This run uses the IHP SG13G2 PDK with a modified .lib file. The gates' delay, capacitance and power values were changed, so the results differ from those of the original IHP SG13G2. The other PDK files (.lef, .gds, wire RC) are unchanged.

<file path="config.mk">
export PLATFORM = ihp-sg13g2
export DESIGN_NAME = token_ring_ctrl_mc
export DESIGN_NICKNAME = d
export VERILOG_FILES = /design/src/rtl/token_ring_ctrl_mc.sv
export SDC_FILE = /design/constraint.sdc
export NUM_CORES = 1
export LEC_CHECK = 0
export ABC_AREA = 0
export BUFFER_PORTS_ARGS = -buffer_cell sg13g2_buf_2
export CAP_MARGIN = 20
export CORE_ASPECT_RATIO = 0.9
export CORE_MARGIN = 24
export CORE_UTILIZATION = 42
export DETAILED_ROUTE_END_ITERATION = 8
export LIB_FILES = /design/modified/sg13g2_stdcell_typ_1p20V_25C.lib
export PLACE_DENSITY = 0.7
export SETUP_SLACK_MARGIN = 0.1
export SYNTH_ARGS = -nofsm -noshare
export SYNTH_HDL_FRONTEND = slang
export SYNTH_SLANG_ARGS = --single-unit
</file>
<file path="constraint.sdc">
create_clock -name Clk_R -period 1.3 [get_ports Clk_R]
set_clock_uncertainty 0.15 [all_clocks]
set_input_delay 0.13 -clock Clk_R [delete_from_list [all_inputs] [get_ports Clk_R]]
set_output_delay 0.13 -clock Clk_R [all_outputs]
set_load 0.03 [all_outputs]
</file>
<file path="src/rtl/token_ring_ctrl_mc.sv">
// token_ring_ctrl_mc: token-ring router control FSM. It arbitrates node
// channels round-robin while holding the token, retries NACKed packets, times
// out missing ACKs, and regenerates a lost token on the ring master.
// Ports:
//   Clk_R, Rst (sync, active-high)
//   rx side: rx_has_data, data_type, address, bad_decode -> rc_ready
//   tx side: tx_ready -> tx_data_select, rc_has_data, ch_select
//   node side: Packet_From_Node_Valid -> Core_Load_Ack, Packet_To_Node_Valid
//   status pulses: retry_fail, token_lost
module token_ring_ctrl_mc #(
   parameter int NUM_CH        = 4,
   parameter int ADDR_W        = 4,
   parameter int OUR_ADDRESS   = 1,
   parameter int MAX_RETRY     = 3,
   parameter int ACK_TIMEOUT   = 255,
   parameter int TOKEN_TIMEOUT = 4095,
   localparam int CH_W = (NUM_CH > 1) ? $clog2(NUM_CH) : 1
) (
   input  logic              Clk_R,
   input  logic              Rst,
   input  logic              rx_has_data,
   input  logic [2:0]        data_type,
   input  logic [ADDR_W-1:0] address,
   input  logic              bad_decode,
   input  logic              tx_ready,
   input  logic [NUM_CH-1:0] Packet_From_Node_Valid,
   output logic [NUM_CH-1:0] Core_Load_Ack,
   output logic [CH_W-1:0]   ch_select,
   output logic [2:0]        tx_data_select,
   output logic              rc_has_data,
   output logic              rc_ready,
   output logic              Packet_To_Node_Valid,
   output logic              retry_fail,
   output logic              token_lost
);

   localparam bit IS_MASTER = (OUR_ADDRESS == 0);
   localparam int AT_W = $clog2(ACK_TIMEOUT + 1);
   localparam int TT_W = $clog2(TOKEN_TIMEOUT + 1);

   localparam logic [2:0] T_TOKEN = 3'b111;
   localparam logic [2:0] T_ACK   = 3'b000;
   localparam logic [2:0] T_NACK  = 3'b011;

   localparam logic [2:0] SEL_ACK   = 3'd0;
   localparam logic [2:0] SEL_NACK  = 3'd1;
   localparam logic [2:0] SEL_FWD   = 3'd2;
   localparam logic [2:0] SEL_TOKEN = 3'd3;
   localparam logic [2:0] SEL_NEW   = 3'd4;

   typedef enum logic [3:0] {
      S_INIT        = 4'd0,
      S_CHECK_NODE  = 4'd1,
      S_ENCODE      = 4'd2,
      S_SEND_TX     = 4'd3,
      S_LISTEN_TOK  = 4'd4,
      S_FAIL        = 4'd5,
      S_DONE        = 4'd6,
      S_SEND_TOKEN  = 4'd7,
      S_LISTEN_IDLE = 4'd8,
      S_CHECK_ADDR  = 4'd9,
      S_FORWARD     = 4'd10,
      S_SEND_NACK   = 4'd11,
      S_SEND_NODE   = 4'd12,
      S_BCAST       = 4'd13
   } state_t;

   state_t state_q, state_d;

   logic [CH_W-1:0]   grant_q, rr_q, pick, rr_nxt, idx;
   logic              found;
   logic [3:0]        retry_q;
   logic [AT_W-1:0]   ack_tmr_q;
   logic [TT_W-1:0]   idle_q;
   logic [2:0]        rx_type_q;
   logic [ADDR_W-1:0] rx_addr_q;
   logic              rx_bad_q;
   logic              tok_lost_q;
   logic              req_any, ack_tmo, tok_tmo;
   logic              retry_ok, rx_own, rx_bcast;

   assign req_any   = |Packet_From_Node_Valid;
   assign ack_tmo   = (ack_tmr_q == AT_W'(ACK_TIMEOUT - 1));
   assign tok_tmo   = IS_MASTER &&
                      (idle_q == TT_W'(TOKEN_TIMEOUT - 1));
   assign retry_ok  = (retry_q < 4'(MAX_RETRY));
   assign rx_own    = (rx_addr_q == ADDR_W'(OUR_ADDRESS));
   assign rx_bcast  = &rx_addr_q;
   assign ch_select = grant_q;
   assign token_lost = tok_lost_q;

   assign rr_nxt = (grant_q == CH_W'(NUM_CH - 1)) ?
                   '0 : grant_q + 1'b1;

   // First requester at or after the rr pointer, wrapping.
   always_comb begin
      pick  = rr_q;
      found = 1'b0;
      idx   = '0;
      for (int i = 0; i < NUM_CH; i++) begin
         idx = CH_W'((int'(rr_q) + i) % NUM_CH);
         if (!found && Packet_From_Node_Valid[idx]) begin
            pick  = idx;
            found = 1'b1;
         end
      end
   end

   always_ff @(posedge Clk_R) begin
      if (Rst) state_q <= S_INIT;
      else     state_q <= state_d;
   end

   always_comb begin
      state_d              = state_q;
      Core_Load_Ack        = '0;
      tx_data_select       = 3'd0;
      rc_has_data          = 1'b0;
      rc_ready             = 1'b0;
      Packet_To_Node_Valid = 1'b0;
      retry_fail           = 1'b0;
      case (state_q)
         S_INIT:
            state_d = IS_MASTER ? S_CHECK_NODE : S_LISTEN_IDLE;
         S_CHECK_NODE: begin
            if (req_any)       state_d = S_ENCODE;
            else if (tx_ready) state_d = S_SEND_TOKEN;
         end
         S_ENCODE: begin
            tx_data_select = SEL_NEW;
            rc_has_data    = 1'b1;
            if (tx_ready) state_d = S_SEND_TX;
         end
         S_SEND_TX: begin
            // Node only sees the load once; retries resend from tx.
            if (retry_q == 4'd0)
               Core_Load_Ack = NUM_CH'(1) << grant_q;
            state_d = S_LISTEN_TOK;
         end
         S_LISTEN_TOK: begin
            rc_ready = 1'b1;
            if (rx_has_data) begin
               if (data_type == T_NACK)
                  state_d = retry_ok ? S_ENCODE : S_FAIL;
               else
                  state_d = S_DONE;
            end else if (ack_tmo) begin
               state_d = S_FAIL;
            end
         end
         S_FAIL: begin
            retry_fail = 1'b1;
            state_d    = S_DONE;
         end
         S_DONE:
            state_d = S_CHECK_NODE;
         S_SEND_TOKEN: begin
            tx_data_select = SEL_TOKEN;
            rc_has_data    = 1'b1;
            state_d        = S_LISTEN_IDLE;
         end
         S_LISTEN_IDLE: begin
            rc_ready = 1'b1;
            if (rx_has_data)  state_d = S_CHECK_ADDR;
            else if (tok_tmo) state_d = S_CHECK_NODE;
         end
         S_CHECK_ADDR: begin
            if (rx_type_q == T_TOKEN)
               state_d = S_CHECK_NODE;
            else if (rx_type_q == T_ACK || rx_type_q == T_NACK)
               state_d = S_FORWARD;
            else if (!rx_own && !rx_bcast)
               state_d = S_FORWARD;
            else if (rx_bad_q)
               state_d = S_SEND_NACK;
            else if (rx_own)
               state_d = S_SEND_NODE;
            else
               state_d = S_BCAST;
         end
         S_FORWARD: begin
            tx_data_select = SEL_FWD;
            rc_has_data    = 1'b1;
            state_d        = S_LISTEN_IDLE;
         end
         S_SEND_NACK: begin
            tx_data_select = SEL_NACK;
            rc_has_data    = 1'b1;
            state_d        = S_LISTEN_IDLE;
         end
         S_SEND_NODE: begin
            Packet_To_Node_Valid = 1'b1;
            tx_data_select       = SEL_ACK;
            rc_has_data          = 1'b1;
            state_d              = S_LISTEN_IDLE;
         end
         S_BCAST: begin
            Packet_To_Node_Valid = 1'b1;
            tx_data_select       = SEL_FWD;
            rc_has_data          = 1'b1;
            state_d              = S_LISTEN_IDLE;
         end
         default:
            state_d = S_INIT;
      endcase
   end

   always_ff @(posedge Clk_R) begin
      if (Rst) begin
         grant_q    <= '0;
         rr_q       <= '0;
         retry_q    <= '0;
         ack_tmr_q  <= '0;
         idle_q     <= '0;
         rx_type_q  <= '0;
         rx_addr_q  <= '0;
         rx_bad_q   <= 1'b0;
         tok_lost_q <= 1'b0;
      end else begin
         tok_lost_q <= 1'b0;
         case (state_q)
            S_CHECK_NODE: begin
               if (req_any) begin
                  grant_q <= pick;
                  retry_q <= '0;
               end
            end
            S_SEND_TX:
               ack_tmr_q <= '0;
            S_LISTEN_TOK: begin
               ack_tmr_q <= ack_tmr_q + 1'b1;
               if (rx_has_data && data_type == T_NACK && retry_ok)
                  retry_q <= retry_q + 4'd1;
            end
            S_DONE:
               rr_q <= rr_nxt;
            S_SEND_TOKEN:
               idle_q <= '0;
            S_LISTEN_IDLE: begin
               if (rx_has_data) begin
                  idle_q    <= '0;
                  rx_type_q <= data_type;
                  rx_addr_q <= address;
                  rx_bad_q  <= bad_decode;
               end else if (IS_MASTER) begin
                  if (tok_tmo) begin
                     tok_lost_q <= 1'b1;
                     idle_q     <= '0;
                  end else begin
                     idle_q <= idle_q + 1'b1;
                  end
               end
            end
            default: ;
         endcase
      end
   end

endmodule
</file>
<file path="ihp-sg13g2_excerpts/config.mk">
# From ihp-sg13g2/config.mk (excerpt)
# The design's config.mk overrides what is set with ?=.
export DONT_USE_CELLS += \
sg13g2_lgcp_1 \
sg13g2_sighold \
sg13g2_slgcp_1 \
sg13g2_dfrbp_2
export CORE_MARGIN ?= 17.5
export PLACE_DENSITY ?= 0.65
export MIN_ROUTING_LAYER    ?= Metal2
export MAX_ROUTING_LAYER    ?= Metal5
</file>
<file path="ihp-sg13g2_excerpts/tech.lef">
# From ihp-sg13g2/lef/sg13g2_tech.lef (excerpt)
LAYER Metal1
  TYPE ROUTING ;
  DIRECTION HORIZONTAL ;
  PITCH 0.42 ;
  WIDTH 0.16 ;
END Metal1
LAYER Metal2
  TYPE ROUTING ;
  DIRECTION VERTICAL ;
  PITCH 0.48 ;
  WIDTH 0.20 ;
END Metal2
LAYER Metal3
  TYPE ROUTING ;
  DIRECTION HORIZONTAL ;
  PITCH 0.42 ;
  WIDTH 0.20 ;
END Metal3
LAYER Metal4
  TYPE ROUTING ;
  DIRECTION VERTICAL ;
  PITCH 0.48 ;
  WIDTH 0.20 ;
END Metal4
LAYER Metal5
  TYPE ROUTING ;
  DIRECTION HORIZONTAL ;
  PITCH 0.42 ;
  WIDTH 0.20 ;
END Metal5
# From ihp-sg13g2/lef/sg13g2_stdcell.lef (excerpt)
SITE CoreSite
  CLASS CORE ;
  SIZE 0.48 BY 3.78 ;
END CoreSite
</file>
<file path="ihp-sg13g2_excerpts/setRC.tcl">
# From ihp-sg13g2/setRC.tcl (excerpt)
# kohm/um and pF/um, for estimates until the routed wires are extracted.
set_layer_rc -layer Metal2 -resistance 2.53519E-03 -capacitance 1.69121E-04
set_layer_rc -layer Metal3 -resistance 1.54329E-03 -capacitance 1.82832E-04
set_layer_rc -layer Metal4 -resistance 6.31424E-04 -capacitance 1.66454E-04
set_layer_rc -layer Metal5 -resistance 6.84051E-04 -capacitance 8.57431E-05
set_wire_rc -signal -resistance 2.07259E-03 -capacitance 1.73072E-04
set_wire_rc -clock -resistance 2.48603E-03 -capacitance 1.44812E-04
</file>
<file path="ihp-sg13g2_excerpts/modified/cells.lib">
/* modified .lib (not the original values) */
/* An excerpt, not the whole library; the values are the modified ones that the flow read. It holds,
   for a selection of cell families, the type with the most instances after synthesis of run 1. It
   also covers part of the worst setup path after layout of run 1. Delay tables are given for some
   arcs of that path, cut to the rows and columns near its slews and loads. Of an arc's conditions,
   only those that set its delay on the path are kept. Further tables are examples, with their first
   few index points only. Other cells, attributes and tables are omitted. */
/* /design/modified/sg13g2_stdcell_typ_1p20V_25C.lib (modified) */
library (sg13g2_stdcell_typ_1p20V_25C) {
  delay_model : table_lookup;
  capacitive_load_unit (1,pf);
  leakage_power_unit : "1pW";
  time_unit : "1ns";
  voltage_unit : "1V";
  nom_voltage : 1.2;
  power_lut_template (POWER_7x7ds1) {
    variable_1 : input_transition_time;
    variable_2 : total_output_net_capacitance;
  }
  lu_table_template (TIMING_DELAY_7x7ds1) {
    variable_1 : input_net_transition;
    variable_2 : total_output_net_capacitance;
  }
  power_lut_template (passive_POWER_7x1ds1) {
    variable_1 : input_transition_time;
  }
  cell (sg13g2_a21oi_1) {
    area : 9.072;
    cell_leakage_power : 128.214;
    pin (Y) {
      direction : "output";
      function : "!((A1*A2)+B1)";
      timing () {
        related_pin : "A1";
        timing_sense : negative_unate;
        timing_type : combinational;
        cell_rise (TIMING_DELAY_7x7ds1) {
          index_1 ("0.0186, 0.0966");
          index_2 ("0.001, 0.0234, 0.039");
          values ( \
            "0.0473793, 0.18049, 0.271423", \
            "0.0733743, 0.213274, 0.304635" \
          );
        }
      }
      internal_power () {
        related_pin : "B1";
        rise_power (POWER_7x7ds1) {
          index_1 ("0.0186, 0.0966");
          index_2 ("0.001, 0.0234, 0.039");
          values ( \
            "0.00187406, 0.00224798, 0.00221348", \
            "0.00182439, 0.00204001, 0.00208015" \
          );
        }
      }
    }
    pin (A1) {
      direction : "input";
      capacitance : 0.00286322;
      rise_capacitance : 0.00283662;
      fall_capacitance : 0.00288982;
    }
    pin (A2) {
      direction : "input";
      capacitance : 0.00289702;
      rise_capacitance : 0.00294103;
      fall_capacitance : 0.002853;
    }
    pin (B1) {
      direction : "input";
      capacitance : 0.00273438;
      rise_capacitance : 0.00280136;
      fall_capacitance : 0.0026674;
    }
  }
  cell (sg13g2_and2_1) {
    area : 9.072;
    cell_leakage_power : 154.123;
    pin (X) {
      direction : "output";
      function : "(A*B)";
      timing () {
        related_pin : "A";
        timing_sense : positive_unate;
        timing_type : combinational;
        cell_rise (TIMING_DELAY_7x7ds1) {
          index_1 ("0.0186, 0.0966, 0.174");
          index_2 ("0.001, 0.0234, 0.039");
          values ( \
            "0.0483972, 0.0986099, 0.130513", \
            "0.0718957, 0.122819, 0.154667", \
            "0.087316, 0.138842, 0.170855" \
          );
        }
      }
      internal_power () {
        related_pin : "B";
        rise_power (POWER_7x7ds1) {
          index_1 ("0.0186, 0.0966");
          index_2 ("0.001, 0.0234, 0.039");
          values ( \
            "0.00754897, 0.00793777, 0.00794004", \
            "0.0073108, 0.00765885, 0.00775191" \
          );
        }
      }
    }
    pin (A) {
      direction : "input";
      capacitance : 0.0019832;
      rise_capacitance : 0.00198461;
      fall_capacitance : 0.00198178;
    }
    pin (B) {
      direction : "input";
      capacitance : 0.00197817;
      rise_capacitance : 0.00201981;
      fall_capacitance : 0.00193654;
    }
  }
  cell (sg13g2_buf_1) {
    area : 7.2576;
    cell_leakage_power : 175.404;
    pin (X) {
      direction : "output";
      function : "A";
      timing () {
        related_pin : "A";
        timing_sense : positive_unate;
        timing_type : combinational;
        cell_fall (TIMING_DELAY_7x7ds1) {
          index_1 ("0.0186, 0.0966, 0.174");
          index_2 ("0.001, 0.0234, 0.039");
          values ( \
            "0.0595491, 0.121917, 0.161335", \
            "0.0965939, 0.160614, 0.200106", \
            "0.119126, 0.184714, 0.22433" \
          );
        }
      }
    }
    pin (A) {
      direction : "input";
      capacitance : 0.00149384;
      rise_capacitance : 0.0015132;
      fall_capacitance : 0.00147447;
    }
  }
  cell (sg13g2_buf_2) {
    area : 9.072;
    pin (X) {
      direction : "output";
      function : "A";
      timing () {
        related_pin : "A";
        timing_sense : positive_unate;
        timing_type : combinational;
        cell_fall (TIMING_DELAY_7x7ds1) {
          index_1 ("0.0186, 0.0966, 0.174");
          index_2 ("0.001, 0.0468, 0.078");
          values ( \
            "0.0689839, 0.138502, 0.178208", \
            "0.109981, 0.180968, 0.22077", \
            "0.136936, 0.210075, 0.25005" \
          );
        }
      }
    }
    pin (A) {
      direction : "input";
      capacitance : 0.00172871;
      rise_capacitance : 0.00175758;
      fall_capacitance : 0.00169984;
    }
  }
  cell (sg13g2_dfrbpq_1) {
    area : 48.9888;
    cell_leakage_power : 607.514;
    pin (Q) {
      direction : "output";
      function : "IQ";
    }
    pin (CLK) {
      direction : "input";
      capacitance : 0.0025758;
      rise_capacitance : 0.0027615;
      fall_capacitance : 0.00235916;
      internal_power () {
        rise_power (passive_POWER_7x1ds1) {
          index_1 ("0.0186, 0.0966");
          values ( \
            "0.00905838, 0.00874161" \
          );
        }
      }
    }
    pin (D) {
      direction : "input";
      capacitance : 0.00132025;
      rise_capacitance : 0.00131086;
      fall_capacitance : 0.00132964;
    }
    pin (RESET_B) {
      direction : "input";
      capacitance : 0.00473059;
      rise_capacitance : 0.00473983;
      fall_capacitance : 0.00472289;
    }
    ff (IQ,IQN) {
      clear : "RESET_B'";
      clocked_on : "CLK";
      next_state : "D";
    }
  }
  cell (sg13g2_dfrbpq_2) {
    area : 50.8032;
    pin (Q) {
      direction : "output";
      function : "IQ";
      timing () {
        related_pin : "CLK";
        timing_sense : non_unate;
        timing_type : rising_edge;
        cell_fall (TIMING_DELAY_7x7ds1) {
          index_1 ("0.0186, 0.0966");
          index_2 ("0.001, 0.0468");
          values ( \
            "0.126765, 0.174168", \
            "0.155323, 0.202672" \
          );
        }
      }
    }
    pin (CLK) {
      direction : "input";
      capacitance : 0.00258453;
      rise_capacitance : 0.00277054;
      fall_capacitance : 0.00236751;
    }
    pin (D) {
      direction : "input";
      capacitance : 0.00132365;
      rise_capacitance : 0.0013144;
      fall_capacitance : 0.00133291;
    }
    pin (RESET_B) {
      direction : "input";
      capacitance : 0.00477157;
      rise_capacitance : 0.0047812;
      fall_capacitance : 0.00476354;
    }
    ff (IQ,IQN) {
      clear : "RESET_B'";
      clocked_on : "CLK";
      next_state : "D";
    }
  }
  cell (sg13g2_inv_1) {
    area : 5.4432;
    cell_leakage_power : 79.384;
    pin (Y) {
      direction : "output";
      function : "!(A)";
      timing () {
        related_pin : "A";
        timing_sense : negative_unate;
        timing_type : combinational;
        cell_rise (TIMING_DELAY_7x7ds1) {
          index_1 ("0.0186, 0.0966");
          index_2 ("0.001, 0.0234");
          values ( \
            "0.0224155, 0.0925376", \
            "0.0434184, 0.138843" \
          );
        }
      }
    }
    pin (A) {
      direction : "input";
      capacitance : 0.00289612;
      rise_capacitance : 0.00294839;
      fall_capacitance : 0.00284387;
    }
  }
  cell (sg13g2_mux2_1) {
    area : 18.144;
    cell_leakage_power : 445.874;
    pin (X) {
      direction : "output";
      function : "(!S*A0)+(S*A1)";
      timing () {
        related_pin : "S";
        timing_sense : negative_unate;
        timing_type : combinational;
        when : "(A0 * !A1)";
        cell_fall (TIMING_DELAY_7x7ds1) {
          index_1 ("0.0186, 0.0966");
          index_2 ("0.001, 0.0234, 0.039");
          values ( \
            "0.185733, 0.274277, 0.322687", \
            "0.230469, 0.318916, 0.36749" \
          );
        }
      }
    }
    pin (A0) {
      direction : "input";
      capacitance : 0.00239127;
      rise_capacitance : 0.00242779;
      fall_capacitance : 0.00235475;
    }
    pin (A1) {
      direction : "input";
      capacitance : 0.00248076;
      rise_capacitance : 0.00251713;
      fall_capacitance : 0.0024444;
    }
    pin (S) {
      direction : "input";
      capacitance : 0.00434327;
      rise_capacitance : 0.00438307;
      fall_capacitance : 0.00430347;
    }
  }
  cell (sg13g2_nand2_1) {
    area : 7.2576;
    cell_leakage_power : 123.493;
    pin (Y) {
      direction : "output";
      function : "!(A*B)";
    }
    pin (A) {
      direction : "input";
      capacitance : 0.00207787;
      rise_capacitance : 0.0021079;
      fall_capacitance : 0.00204784;
    }
    pin (B) {
      direction : "input";
      capacitance : 0.00214425;
      rise_capacitance : 0.00222914;
      fall_capacitance : 0.00205934;
    }
  }
  cell (sg13g2_nand4_1) {
    area : 10.8864;
    pin (Y) {
      direction : "output";
      function : "!(A*B*C*D)";
      timing () {
        related_pin : "A";
        timing_sense : negative_unate;
        timing_type : combinational;
        cell_fall (TIMING_DELAY_7x7ds1) {
          index_1 ("0.0186, 0.0966");
          index_2 ("0.001, 0.0234, 0.039");
          values ( \
            "0.0737134, 0.304711, 0.462742", \
            "0.107436, 0.347656, 0.50628" \
          );
        }
      }
    }
    pin (A) {
      direction : "input";
      capacitance : 0.00206714;
      rise_capacitance : 0.00208978;
      fall_capacitance : 0.0020445;
    }
    pin (B) {
      direction : "input";
      capacitance : 0.00216744;
      rise_capacitance : 0.00223703;
      fall_capacitance : 0.00209786;
    }
    pin (C) {
      direction : "input";
      capacitance : 0.00218093;
      rise_capacitance : 0.00225966;
      fall_capacitance : 0.0021022;
    }
    pin (D) {
      direction : "input";
      capacitance : 0.00215952;
      rise_capacitance : 0.00224731;
      fall_capacitance : 0.00207174;
    }
  }
  cell (sg13g2_nor2_1) {
    area : 7.2576;
    cell_leakage_power : 92.8743;
    pin (Y) {
      direction : "output";
      function : "!(A+B)";
    }
    pin (A) {
      direction : "input";
      capacitance : 0.0026758;
      rise_capacitance : 0.00265072;
      fall_capacitance : 0.00270088;
    }
    pin (B) {
      direction : "input";
      capacitance : 0.00256877;
      rise_capacitance : 0.00263364;
      fall_capacitance : 0.0025039;
    }
  }
  cell (sg13g2_nor2_2) {
    area : 10.8864;
    pin (Y) {
      direction : "output";
      function : "!(A+B)";
      timing () {
        related_pin : "A";
        timing_sense : negative_unate;
        timing_type : combinational;
        cell_rise (TIMING_DELAY_7x7ds1) {
          index_1 ("0.0186, 0.0966");
          index_2 ("0.001, 0.0234");
          values ( \
            "0.0311217, 0.0839004", \
            "0.0495552, 0.108149" \
          );
        }
      }
    }
    pin (A) {
      direction : "input";
      capacitance : 0.00510692;
      rise_capacitance : 0.00506669;
      fall_capacitance : 0.00514716;
    }
    pin (B) {
      direction : "input";
      capacitance : 0.0049318;
      rise_capacitance : 0.00506099;
      fall_capacitance : 0.00480261;
    }
  }
  cell (sg13g2_o21ai_1) {
    area : 9.072;
    cell_leakage_power : 139.304;
    pin (Y) {
      direction : "output";
      function : "!((A1+A2)*B1)";
      timing () {
        related_pin : "A1";
        timing_sense : negative_unate;
        timing_type : combinational;
        cell_rise (TIMING_DELAY_7x7ds1) {
          index_1 ("0.0186, 0.0966");
          index_2 ("0.001, 0.0234");
          values ( \
            "0.046789, 0.156539", \
            "0.0667438, 0.179222" \
          );
        }
      }
    }
    pin (A1) {
      direction : "input";
      capacitance : 0.00330412;
      rise_capacitance : 0.0033949;
      fall_capacitance : 0.00321334;
    }
    pin (A2) {
      direction : "input";
      capacitance : 0.00327379;
      rise_capacitance : 0.00345699;
      fall_capacitance : 0.00309059;
    }
    pin (B1) {
      direction : "input";
      capacitance : 0.00314544;
      rise_capacitance : 0.00323363;
      fall_capacitance : 0.00305725;
    }
  }
  cell (sg13g2_or3_1) {
    area : 12.7008;
    cell_leakage_power : 190.2;
    pin (X) {
      direction : "output";
      function : "(A+B+C)";
      timing () {
        related_pin : "A";
        timing_sense : positive_unate;
        timing_type : combinational;
        cell_rise (TIMING_DELAY_7x7ds1) {
          index_1 ("0.0186, 0.0966");
          index_2 ("0.001, 0.0234, 0.039");
          values ( \
            "0.0813411, 0.166568, 0.221643", \
            "0.132857, 0.218581, 0.273605" \
          );
        }
      }
    }
    pin (A) {
      direction : "input";
      capacitance : 0.00236075;
      rise_capacitance : 0.00237038;
      fall_capacitance : 0.00235113;
    }
    pin (B) {
      direction : "input";
      capacitance : 0.00230014;
      rise_capacitance : 0.00233359;
      fall_capacitance : 0.0022667;
    }
    pin (C) {
      direction : "input";
      capacitance : 0.0021868;
      rise_capacitance : 0.00227444;
      fall_capacitance : 0.00209917;
    }
  }
  cell (sg13g2_tiehi) {
    area : 7.2576;
    cell_leakage_power : 64.4534;
    pin (L_HI) {
      direction : "output";
      function : "1";
    }
  }
  cell (sg13g2_xnor2_1) {
    area : 14.5152;
    cell_leakage_power : 381.743;
    pin (Y) {
      direction : "output";
      function : "!(A^B)";
      timing () {
        related_pin : "A";
        timing_sense : non_unate;
        timing_type : combinational;
        cell_rise (TIMING_DELAY_7x7ds1) {
          index_1 ("0.0186, 0.0966, 0.174");
          index_2 ("0.001, 0.0234, 0.039");
          values ( \
            "0.0516763, 0.177094, 0.26253", \
            "0.0778409, 0.207654, 0.293435", \
            "0.0940948, 0.234049, 0.320571" \
          );
        }
      }
    }
    pin (A) {
      direction : "input";
      capacitance : 0.0047223;
      rise_capacitance : 0.00475018;
      fall_capacitance : 0.00469442;
    }
    pin (B) {
      direction : "input";
      capacitance : 0.00427418;
      rise_capacitance : 0.00429207;
      fall_capacitance : 0.00425629;
    }
  }
}
</file>
# results with the modified .lib
# == Use of the excerpt's cells after synthesis of run 1 ==
# synth_cells_by_type
lib_cell,n,area_um2
dfrbpq_1,28,1371.7
a21oi_1,20,181.4
nor2_1,20,145.2
and2_1,18,163.3
nand2_1,13,94.3
o21ai_1,12,108.9
inv_1,11,59.9
mux2_1,9,163.3
nand4_1,7,76.2
buf_1,6,43.5
xnor2_1,4,58.1
or3_1,3,38.1
buf_2,2,18.1
nor2_2,1,10.9
tiehi,1,7.3
types not in the excerpt (21),80,966.9
all cells,235,3507.1

# == Worst setup path after layout of run 1, arc by arc ==
# Extracted parasitics: loads include the wires, and delays are computed at the effective capacitance, not at the whole load.
# layout_path_start
kind,flip-flop to flip-flop
launch_clock_arrival_ns,0.2150
# layout_path_arcs
lib_cell,arc,edges,input_wire_delay_ns,in_slew_ns,load_cap_pF,arc_delay_ns,t_out_ns
dfrbpq_2,CLK to Q,rise to fall,0.0000,0.0526,0.0208,0.1595,0.3745
buf_1,A to X,fall to fall,0.0002,0.0338,0.0040,0.0750,0.4497
buf_1,A to X,fall to fall,0.0000,0.0257,0.0035,0.0698,0.5196
inv_1,A to Y,fall to rise,0.0000,0.0239,0.0165,0.0736,0.5932
nand4_1,A to Y,rise to fall,0.0001,0.0799,0.0045,0.1377,0.7309
buf_2,A to X,fall to fall,0.0000,0.1200,0.0285,0.1609,0.8919
nor2_2,A to Y,fall to rise,0.0002,0.0649,0.0106,0.0662,0.9582
mux2_1,S to X,rise to fall,0.0001,0.0769,0.0031,0.2276,1.1859
nor2_1,B to Y,fall to rise,0.0000,0.0484,0.0016,0.0381,1.2240
# layout_capture
t_arrival_ns,1.2240
required_ns,1.2810
slack_ns,0.0570

# results with the modified .lib
==> results of run 1 <==
[metrics by stage]
| step | cell area, um^2 | hold WS [ns] |
|---|---|---|
| global placement | 3885 | 0.04328 |
| floorplan | 3703 | 0.03594 |
| global route | 4512 | 0.02334 |
| CTS | 4159 | 0.03087 |
| finish | 4512 | 0.03337 |
| detailed placement | 3885 | 0.04408 |
[worst min-delay path: stages]
cell and delay, ns:
buf_2 0.06, mux2_1 0.11, and2_1 0.06
[final timing paths]
kind / end / slack, ns / cells past startpoint
worst min-delay path: rx_addr_q[0] / 0.03 / 3
worst max-delay path: retry_q[0] / 0.06 / 8
worst max register to register: retry_q[0] / 0.06 / 8
worst min register to register: retry_q[3] / 0.05 / 1
[repair_timing]
item,in CTS,in global routing
hold endpoints to repair,2,0
hold buffers,1,0
setup endpoints to repair,17,28
setup buffers,6,20
pin swaps,3,9
resized for setup,26,33
[layout make-up]
class                      instances  area (um^2)
inverter                          11        61.69
fill                             424         3471
timing repair buffer              76        889.1
tie                               29        210.5
sequential                        28         1379
clock buffer                       5        72.58
multi-input combinational        177         1900
[placed cells by master, fill, tap and decap left out, types with 9 or more instances in the layout]
master / count
mux2_1: 9
and2_1: 18
a21oi_1: 19
buf_1: 33
buf_2: 24
nor2_1: 18
nand2_1: 10
buf_8: 17
tiehi: 28
inv_1: 10
dfrbpq_1: 24
o21ai_1: 12
[routing by layer]
metal / vias up / part of all wire [%] / track usage, %
Metal4: 0 / 6.8 / 0.2644
Metal1: 1000 / - / -
Metal2: 811 / 56 / 12.60
Metal5: - / 0 / 0
Metal3: 84 / 38 / 6.456
[kinds of logic after synthesis]
| kind of cell | synth area share [%] |
|---|---|
| flops | 39.11 |
| mux | 4.656 |
| xor+xnor | 1.656 |
| other cells | 0.4139 |
| simple gates | 30.58 |
| compound gates | 15.36 |
| buf+inv | 8.226 |
[sequential cells by signal (all words and copies together) (netlist names)]
| name | cells |
|---|---|
| rx_addr_q | 4 |
| rr_q | 2 |
| state_q | 4 |
| ch_select | 2 |
| rx_type_q | 3 |
| retry_q | 4 |
| ack_tmr_q | 8 |
| rx_bad_q | 1 |
[power groups by stage]
stage	clock network, W	logic (W)	registers (W)
final	0.000274	0.00126	0.00114
after global routing	0.000317	0.00136	0.00115
after CTS	0.000285	0.000955	0.00114
after detailed placement	0	0.000851	0.00115
after global placement	0	0.000847	0.00115
after floorplan	0	0.000723	0.00111
==> results.sh, run 1 <==
export IMPL_outcome="finished clean"
export IMPL_die_h_um=134.7
export IMPL_antenna_found_initial=0
export IMPL_yosysTopAreaCell="dfrbpq_1"
export IMPL_p_leak_nw=291.9
export IMPL_period_needed_ns=1.243
export IMPL_io_pins=30
export IMPL_cts_root_buf="buf_4"
export IMPL_grt_setup_unrepaired="yes"
export IMPL_clk_latency_ns=0.22
export IMPL_wl_per_cell_um=22.03
export IMPL_synthDistinctLibCells=36
export IMPL_clkSinkCount=28
export IMPL_crit_start="state_q[0]"
export IMPL_wl_metal3_mm=2.698
export IMPL_htreeDepth=2
export IMPL_ant_nets=0
export IMPL_area_growth_pct=28.66
export IMPL_synth_top_area_share_pct=39.11
export IMPL_p_clk_share_pct=10.3
export IMPL_ir_drop_mv=4.413
export IMPL_numCtsBuffers=5
export IMPL_grt_overflow_total=0
export IMPL_grt_pass1_vias=1699
export IMPL_arrival_ns=1.22
export IMPL_drive_gt1_share_pct=22.09
export IMPL_taps=0
export IMPL_crit_type="flip-flop to flip-flop"
export IMPL_drv_fanout=0
export IMPL_placementRows=22
export IMPL_crit_family="buffers and inverters"
export IMPL_crit_top_cell="buf_1"
export IMPL_via_count=1895
export IMPL_dp_cells=294
export IMPL_dp_slack_ns=0.08001
export IMPL_max_cap_viol_count=0
export IMPL_intPower_w=0.001816
export IMPL_track_usage_pct=4.608
export IMPL_setup_tns_ns=0
export IMPL_place_congestion=0.5048
export IMPL_cellPowerDensity_mw_per_mm2=591.4
export IMPL_ys_warn_count=1
export IMPL_viasPerCell=5.813
export IMPL_startpoint_type="flip-flop"
export IMPL_slowest_stage="mux2_1"
export IMPL_setup_viol=0
export IMPL_drtIter0Drc=103
export IMPL_hpwl_mm=5.230
export IMPL_layout_nets=344
export IMPL_pwr_share_seq_pct=42.7
export IMPL_port_buffers=28
export IMPL_synth_seq_cells=28
export IMPL_crit_fanout=6
export IMPL_swShare_pct=31.92
export IMPL_cp_required_ns=1.28
export IMPL_endpoint_kind="flip-flop"
export IMPL_ys_seq_area_share_pct=39.11
export IMPL_clock_path_buffers=2
export IMPL_hp_start="address[0]"
export IMPL_clk_pin_slew_worst_paths_ns=0.06
export IMPL_dieWidth_um=144.3
export IMPL_wl_mm=7.183
export IMPL_synth_flop_cell="dfrbpq_1"
export IMPL_worst_pin_slew_ns=0.2584
export IMPL_metal4_length_um=489
export IMPL_hp_class="input pin to flip-flop"
export IMPL_stdcell_count=326
export IMPL_drc=0
export IMPL_initial_utilization_pct=43.93
export IMPL_dr_pass1_iters=4
export IMPL_cts_tree="done"
export IMPL_p_comb_share_pct=47.0
export IMPL_slowest_delay_ns=0.23
export IMPL_diodes=0
export IMPL_cp_buffers_inverters=4
export IMPL_timing_final_crit_share_pct=95.61
export IMPL_netlist_area_mm2=0.003507
export IMPL_path_cells="buf_1 -> buf_1 -> inv_1 -> nand4_1 -> buf_2 -> nor2_2 -> mux2_1 -> nor2_1"
export IMPL_metal2Wirelength_mm=3.995
export IMPL_postLayoutCoreUtil_pct=56.52
export IMPL_switchingPower_w=0.0008519
export IMPL_synth_area_leaders="dfrbpq_1 39%, a21oi_1 5.2%, and2_1 4.7%"
export IMPL_grt_max_degree=9
export IMPL_avgSynthCellArea_um2=14.92
export IMPL_synthTopCellsByCount="28 x dfrbpq_1, 20 x a21oi_1, 20 x nor2_1"
export IMPL_synth_cells=235
export IMPL_rr_startpoint="state_q[0]"
export IMPL_fin_ws_ns=0.05701
export IMPL_total_power_w=0.002669
export IMPL_finalHoldViolCount=0
export IMPL_post_synth_top_count_cell="dfrbpq_1"
export IMPL_fmax_mhz=804.5
export IMPL_drv_slew=0
export IMPL_grt_pass1_wl_mm=10.41
export IMPL_core_area_mm2=0.007983
export IMPL_die_area_mm2=0.01944
export IMPL_slew_headroom_pct=89.69
Note: power is estimated with default switching activity, not from simulation.
==> inputs of run 2 (changes only) <==
--- a/config.mk
+++ b/config.mk
@@ -13,7 +13,7 @@
 export CORE_UTILIZATION = 42
 export DETAILED_ROUTE_END_ITERATION = 8
 export LIB_FILES = /design/modified/sg13g2_stdcell_typ_1p20V_25C.lib
-export PLACE_DENSITY = 0.7
+export PLACE_DENSITY = 0.68
 export SETUP_SLACK_MARGIN = 0.1
 export SYNTH_ARGS = -nofsm -noshare
 export SYNTH_HDL_FRONTEND = slang
# results with the modified .lib
==> run 2 against run 1 <==
Sequential share of layout area rose by 0.51 points. Cell count fell by 1.5%. Die area did not move. Sequential power barely moved. Clock-buffer cell count did not move. Critical path depth fell by 3. Critical path type is now flip-flop to primary output. Critical endpoint is now Core_Load_Ack[0]. Largest power group unchanged.
==> results.sh, run 2 (same netlist as run 1, synthesis figures left out) <==
export IMPL_outcome="finished clean"
export IMPL_fmax_mhz=824.2
export IMPL_grt_setup_unrepaired="yes"
export IMPL_drv_slew=0
export IMPL_area_growth_pct=26.54
export IMPL_drtIter0Drc=93
export IMPL_wl_per_cell_um=22.29
export IMPL_grt_overflow_total=0
export IMPL_clkSinkCount=28
export IMPL_clk_pin_slew_worst_paths_ns=0.06
export IMPL_layout_commonest_cell="buf_1"
export IMPL_slew_headroom_pct=89.92
export IMPL_taps=0
export IMPL_timing_final_crit_share_pct=93.33
export IMPL_arrival_ns=0.93
export IMPL_startpoint_type="flip-flop"
export IMPL_metal2Wirelength_mm=3.994
export IMPL_track_usage_pct=4.787
export IMPL_largest_register="ack_tmr_q"
export IMPL_crit_type="flip-flop to primary output"
export IMPL_hpwl_mm=5.229
export IMPL_diodes=0
export IMPL_clk_latency_ns=0.21
export IMPL_grt_pass1_vias=1731
export IMPL_htreeDepth=2
export IMPL_worst_pin_slew_ns=0.2528
export IMPL_p_leak_nw=288.4
export IMPL_numCtsBuffers=5
export IMPL_period_needed_ns=1.213
export IMPL_via_count=1862
export IMPL_cp_required_ns=1.02
export IMPL_total_power_w=0.002587
export IMPL_finalHoldViolCount=0
export IMPL_drc=0
export IMPL_cts_tree="done"
export IMPL_place_congestion=0.4785
export IMPL_grt_pass1_wl_mm=10.72
export IMPL_wl_metal3_mm=2.801
export IMPL_crit_fanout=7
export IMPL_cellPowerDensity_mw_per_mm2=582.8
export IMPL_fillCellCount=450
export IMPL_hp_class="input pin to flip-flop"
export IMPL_placementRows=22
export IMPL_ant_nets=0
export IMPL_layout_common_cells="30 x buf_1, 28 x tiehi, 24 x dfrbpq_1"
export IMPL_metal4_length_um=358
export IMPL_grt_max_degree=9
export IMPL_wl_mm=7.155
export IMPL_dr_pass1_iters=4
export IMPL_endpoint_kind="primary output"
export IMPL_dieWidth_um=144.3
export IMPL_io_pins=30
export IMPL_ir_drop_mv=4.651
export IMPL_setup_tns_ns=0
export IMPL_antenna_found_initial=0
export IMPL_setup_viol=0
export IMPL_largest_reg_flops=8
export IMPL_die_h_um=134.7
export IMPL_cts_root_buf="buf_4"
export IMPL_viasPerCell=5.801
export IMPL_drive_gt1_share_pct=21.81
export IMPL_max_cap_viol_count=0
export IMPL_die_area_mm2=0.01944
export IMPL_port_buffers=28
export IMPL_core_area_mm2=0.007983
export IMPL_layout_nets=339
export IMPL_initial_utilization_pct=43.93
export IMPL_drv_fanout=0
export IMPL_clock_path_buffers=2
run 2: final cells by class:
cell class | instances | area (um^2) | area share (%)
Clock buffer | 5 | 72.58 | 1.635
Inverter | 11 | 61.69 | 1.390
Multi-Input combinational cell | 177 | 1898 | 42.76
Sequential cell | 28 | 1379 | 31.07
Tie cell | 29 | 210.5 | 4.742
Timing Repair Buffer | 71 | 816.5 | 18.40
run 2: what timing repair did:
item | CTS | global route
resized for setup | 29 | 26
endpoints found under the setup margin | 20 | 29
hold buffers | 1 | 0
setup buffers | 10 | 11
hold endpoints to repair | 1 | 0
pin swaps | 4 | 12
run 2: routing by layer:
layer	track usage, %	share of wire, %	vias to the layer above
Metal4	0.2644	5.0	0
Metal1	-	-	985
Metal3	7.183	39	68
Metal5	0	0	-
Metal2	12.45	56	809
run 2: critical path, cell delays in order (launching register included):
cell	delay (ns)
dfrbpq_2	0.16
nand2b_2	0.16
nor4_2	0.12
nor2b_2	0.11
nor2b_2	0.09
buf_8	0.09
run 2: through the flow:
| stage | hold WS, ns | setup WS, ns | instance area [um^2] | utilization (%) | std cells |
|---|---|---|---|---|---|
| CTS | 0.02500 | 0.06180 | 4208 | 52.70 | 310 |
| finish | 0.03051 | 0.08665 | 4438 | 55.59 | 321 |
| global placement | 0.04538 | 0.06779 | 3883 | 48.64 | 294 |
| floorplan | 0.03594 | 0.2190 | 3703 | - | 262 |
| global route | 0.02438 | 0.009840 | 4438 | 55.59 | 321 |
| detailed placement | 0.04628 | 0.04856 | 3883 | 48.64 | 294 |
run 2: worst paths after layout:
| path | from | slack, ns | to | cells after the start |
|---|---|---|---|---|
| max reg2reg | state_q[1] | 0.10 | state_q[1] | 6 |
| min reg2reg | retry_q[2] | 0.05 | retry_q[2] | 1 |
| min | Packet_From_Node_Valid[1] | 0.03 | ch_select[0] | 5 |
| max | state_q[3] | 0.09 | Core_Load_Ack[0] | 5 |
run 2: report_power, final:
part	switching [W]	total [W]	internal [W]
clock	0.000164	0.000273	0.000108
sequential	0.0000780	0.00115	0.00107
combinational	0.000580	0.00117	0.000587
==> inputs of run 3 (changes only) <==
--- a/config.mk
+++ b/config.mk
@@ -11,9 +11,11 @@
 export CORE_ASPECT_RATIO = 0.9
 export CORE_MARGIN = 24
 export CORE_UTILIZATION = 42
+export CTS_CLUSTER_DIAMETER = 60
 export DETAILED_ROUTE_END_ITERATION = 8
 export LIB_FILES = /design/modified/sg13g2_stdcell_typ_1p20V_25C.lib
-export PLACE_DENSITY = 0.68
+export PLACE_DENSITY_LB_ADDON = 0.08
+export REMOVE_ABC_BUFFERS = 1
 export SETUP_SLACK_MARGIN = 0.1
 export SYNTH_ARGS = -nofsm -noshare
 export SYNTH_HDL_FRONTEND = slang
# results with the modified .lib
==> run 3 against run 2 <==
Combinational power barely moved. Global-route usage fell by 0.087 points. Sequential power barely moved. First-iteration DRC count rose by 6.5%. Power rose by 0.70%. Non-clock buffer count rose by 2. Core utilization rose by 0.98 points. Register-to-register slack got worse by 0.04 ns. Wire length fell by 0.43%. Via count fell by 1.7%. Largest cell class unchanged. Largest power group unchanged.
==> results.sh, run 3 (same netlist as run 1, synthesis figures left out) <==
export IMPL_p_leak_nw=282.5
export IMPL_outcome="finished clean"
export IMPL_dr_pass1_iters=4
export IMPL_crit_type="flip-flop to flip-flop"
export IMPL_timing_final_crit_share_pct=95.51
export IMPL_antenna_found_initial=0
export IMPL_wl_per_cell_um=22.06
export IMPL_startpoint_type="flip-flop"
export IMPL_layout_nets=341
export IMPL_stdcell_area_mm2=0.004516
export IMPL_ir_drop_mv=6.985
export IMPL_cts_root_buf="buf_4"
export IMPL_slowest_stage="or4_1"
export IMPL_wl_mm=7.124
export IMPL_drc=0
export IMPL_place_congestion=0.4917
export IMPL_diodes=0
export IMPL_clock_path_buffers=2
export IMPL_initial_utilization_pct=43.93
export IMPL_area_growth_pct=28.76
export IMPL_ant_nets=0
export IMPL_viasPerCell=5.669
export IMPL_wl_metal3_mm=2.895
export IMPL_fillCellCount=469
export IMPL_clkSinkCount=28
export IMPL_drv_slew=0
export IMPL_worstHoldPathCells=3
export IMPL_total_power_w=0.002605
export IMPL_die_area_mm2=0.01944
export IMPL_core_area_mm2=0.007983
export IMPL_placed_cell_area_mm2=0.003901
export IMPL_drive_gt1_share_pct=25.08
export IMPL_placementRows=22
export IMPL_hp_class="input pin to flip-flop"
export IMPL_setup_viol=0
export IMPL_cp_required_ns=1.29
export IMPL_worst_pin_slew_ns=0.2696
export IMPL_crit_top_cell="buf_2"
export IMPL_max_cap_viol_count=0
export IMPL_cts_tree="done"
export IMPL_dieWidth_um=144.3
export IMPL_slowest_delay_ns=0.32
export IMPL_cellPowerDensity_mw_per_mm2=576.8
export IMPL_grt_overflow_total=0
export IMPL_rr_worst_depth=7
export IMPL_period_needed_ns=1.242
export IMPL_layout_commonest_cell="buf_2"
export IMPL_path_cells="buf_1 -> buf_2 -> nand2b_1 -> or4_1 -> buf_2 -> a22oi_1 -> nor2_1"
export IMPL_crit_fanout=6
export IMPL_r2r_slack_ns=0.06
export IMPL_grt_setup_unrepaired="yes"
export IMPL_finalHoldViolCount=0
export IMPL_taps=0
export IMPL_largest_register="ack_tmr_q"
export IMPL_endpoint_kind="flip-flop"
export IMPL_metal2Wirelength_mm=4.085
export IMPL_layout_common_cells="30 x buf_2, 28 x tiehi, 24 x dfrbpq_1, 24 x buf_1, 19 x a21oi_1"
export IMPL_port_buffers=28
export IMPL_numCtsBuffers=5
export IMPL_grt_pass1_vias=1759
export IMPL_htreeDepth=2
export IMPL_die_h_um=134.7
export IMPL_drv_fanout=0
export IMPL_fmax_mhz=805.4
export IMPL_hpwl_mm=5.303
export IMPL_grt_pass1_wl_mm=10.51
export IMPL_clk_latency_ns=0.22
export IMPL_largest_reg_flops=8
export IMPL_io_pins=30
export IMPL_arrival_ns=1.23
export IMPL_metal4_length_um=142
export IMPL_track_usage_pct=4.700
export IMPL_grt_max_degree=9
export IMPL_slew_headroom_pct=89.25
export IMPL_clk_pin_slew_worst_paths_ns=0.06
export IMPL_drtIter0Drc=99
export IMPL_via_count=1831
## run 3: power breakdown
part	switching [W]	internal, W	total [W]
combinational	0.000581	0.000602	0.00118
sequential	0.0000707	0.00107	0.00114
clock	0.000174	0.000108	0.000283
## run 3: path summary, 6_finish.rpt
kind | from | endpoint
max reg2reg | state_q[0] | retry_q[1]
max | state_q[0] | retry_q[1]
min | address[3] | rx_addr_q[3]
min reg2reg | retry_q[2] | retry_q[2]
## run 3: critical path, delay by kind of cell, from the launching register on
family / cells / cell delay, ns
AND/OR/NAND/NOR: 3 / 0.44
flip-flops: 1 / 0.17
buffers and inverters: 3 / 0.32
AO/OA/AOI/OAI: 1 / 0.09
## run 3: area by class of cell
| cell class | count | area [um^2] | area share [%] |
|---|---|---|---|
| Clock buffer | 5 | 72.58 | 1.607 |
| Inverter | 11 | 61.69 | 1.366 |
| Multi-Input combinational cell | 177 | 1914 | 42.39 |
| Sequential cell | 28 | 1379 | 30.53 |
| Tie cell | 29 | 210.5 | 4.661 |
| Timing Repair Buffer | 73 | 878.2 | 19.45 |
## run 3: per-stage QoR
step                      util [%]  hold slack (ns)  worst slack, ns  instances  setup TNS [ns]
after detailed placement     48.86          0.04557          0.04804        296               0
after CTS                    52.84          0.02343          0.05938        307               0
final                        56.57          0.03448          0.05832        323               0
after floorplan                  -          0.02221         -0.02095        245         -0.1676
after global routing         56.57          0.02046         -0.01733        323        -0.02041
after global placement       48.86          0.04389          0.05337        296               0
## run 3: timing repair
item | 4_1_cts | 5_1_grt
gates resized for setup | 34 | 36
setup buffers | 5 | 16
pin swaps | 5 | 19
setup endpoints to repair | 20 | 30
hold endpoints to repair | 3 | 0
hold buffers | 1 | 0
## run 3: routing by layer
metal   share of wire [%]  up-vias  GRT usage, %
Metal1                  -      989             -
Metal2                 57      813         12.31
Metal3                 41       29         7.183
Metal4                2.0        0             0
Metal5                  0        -             0
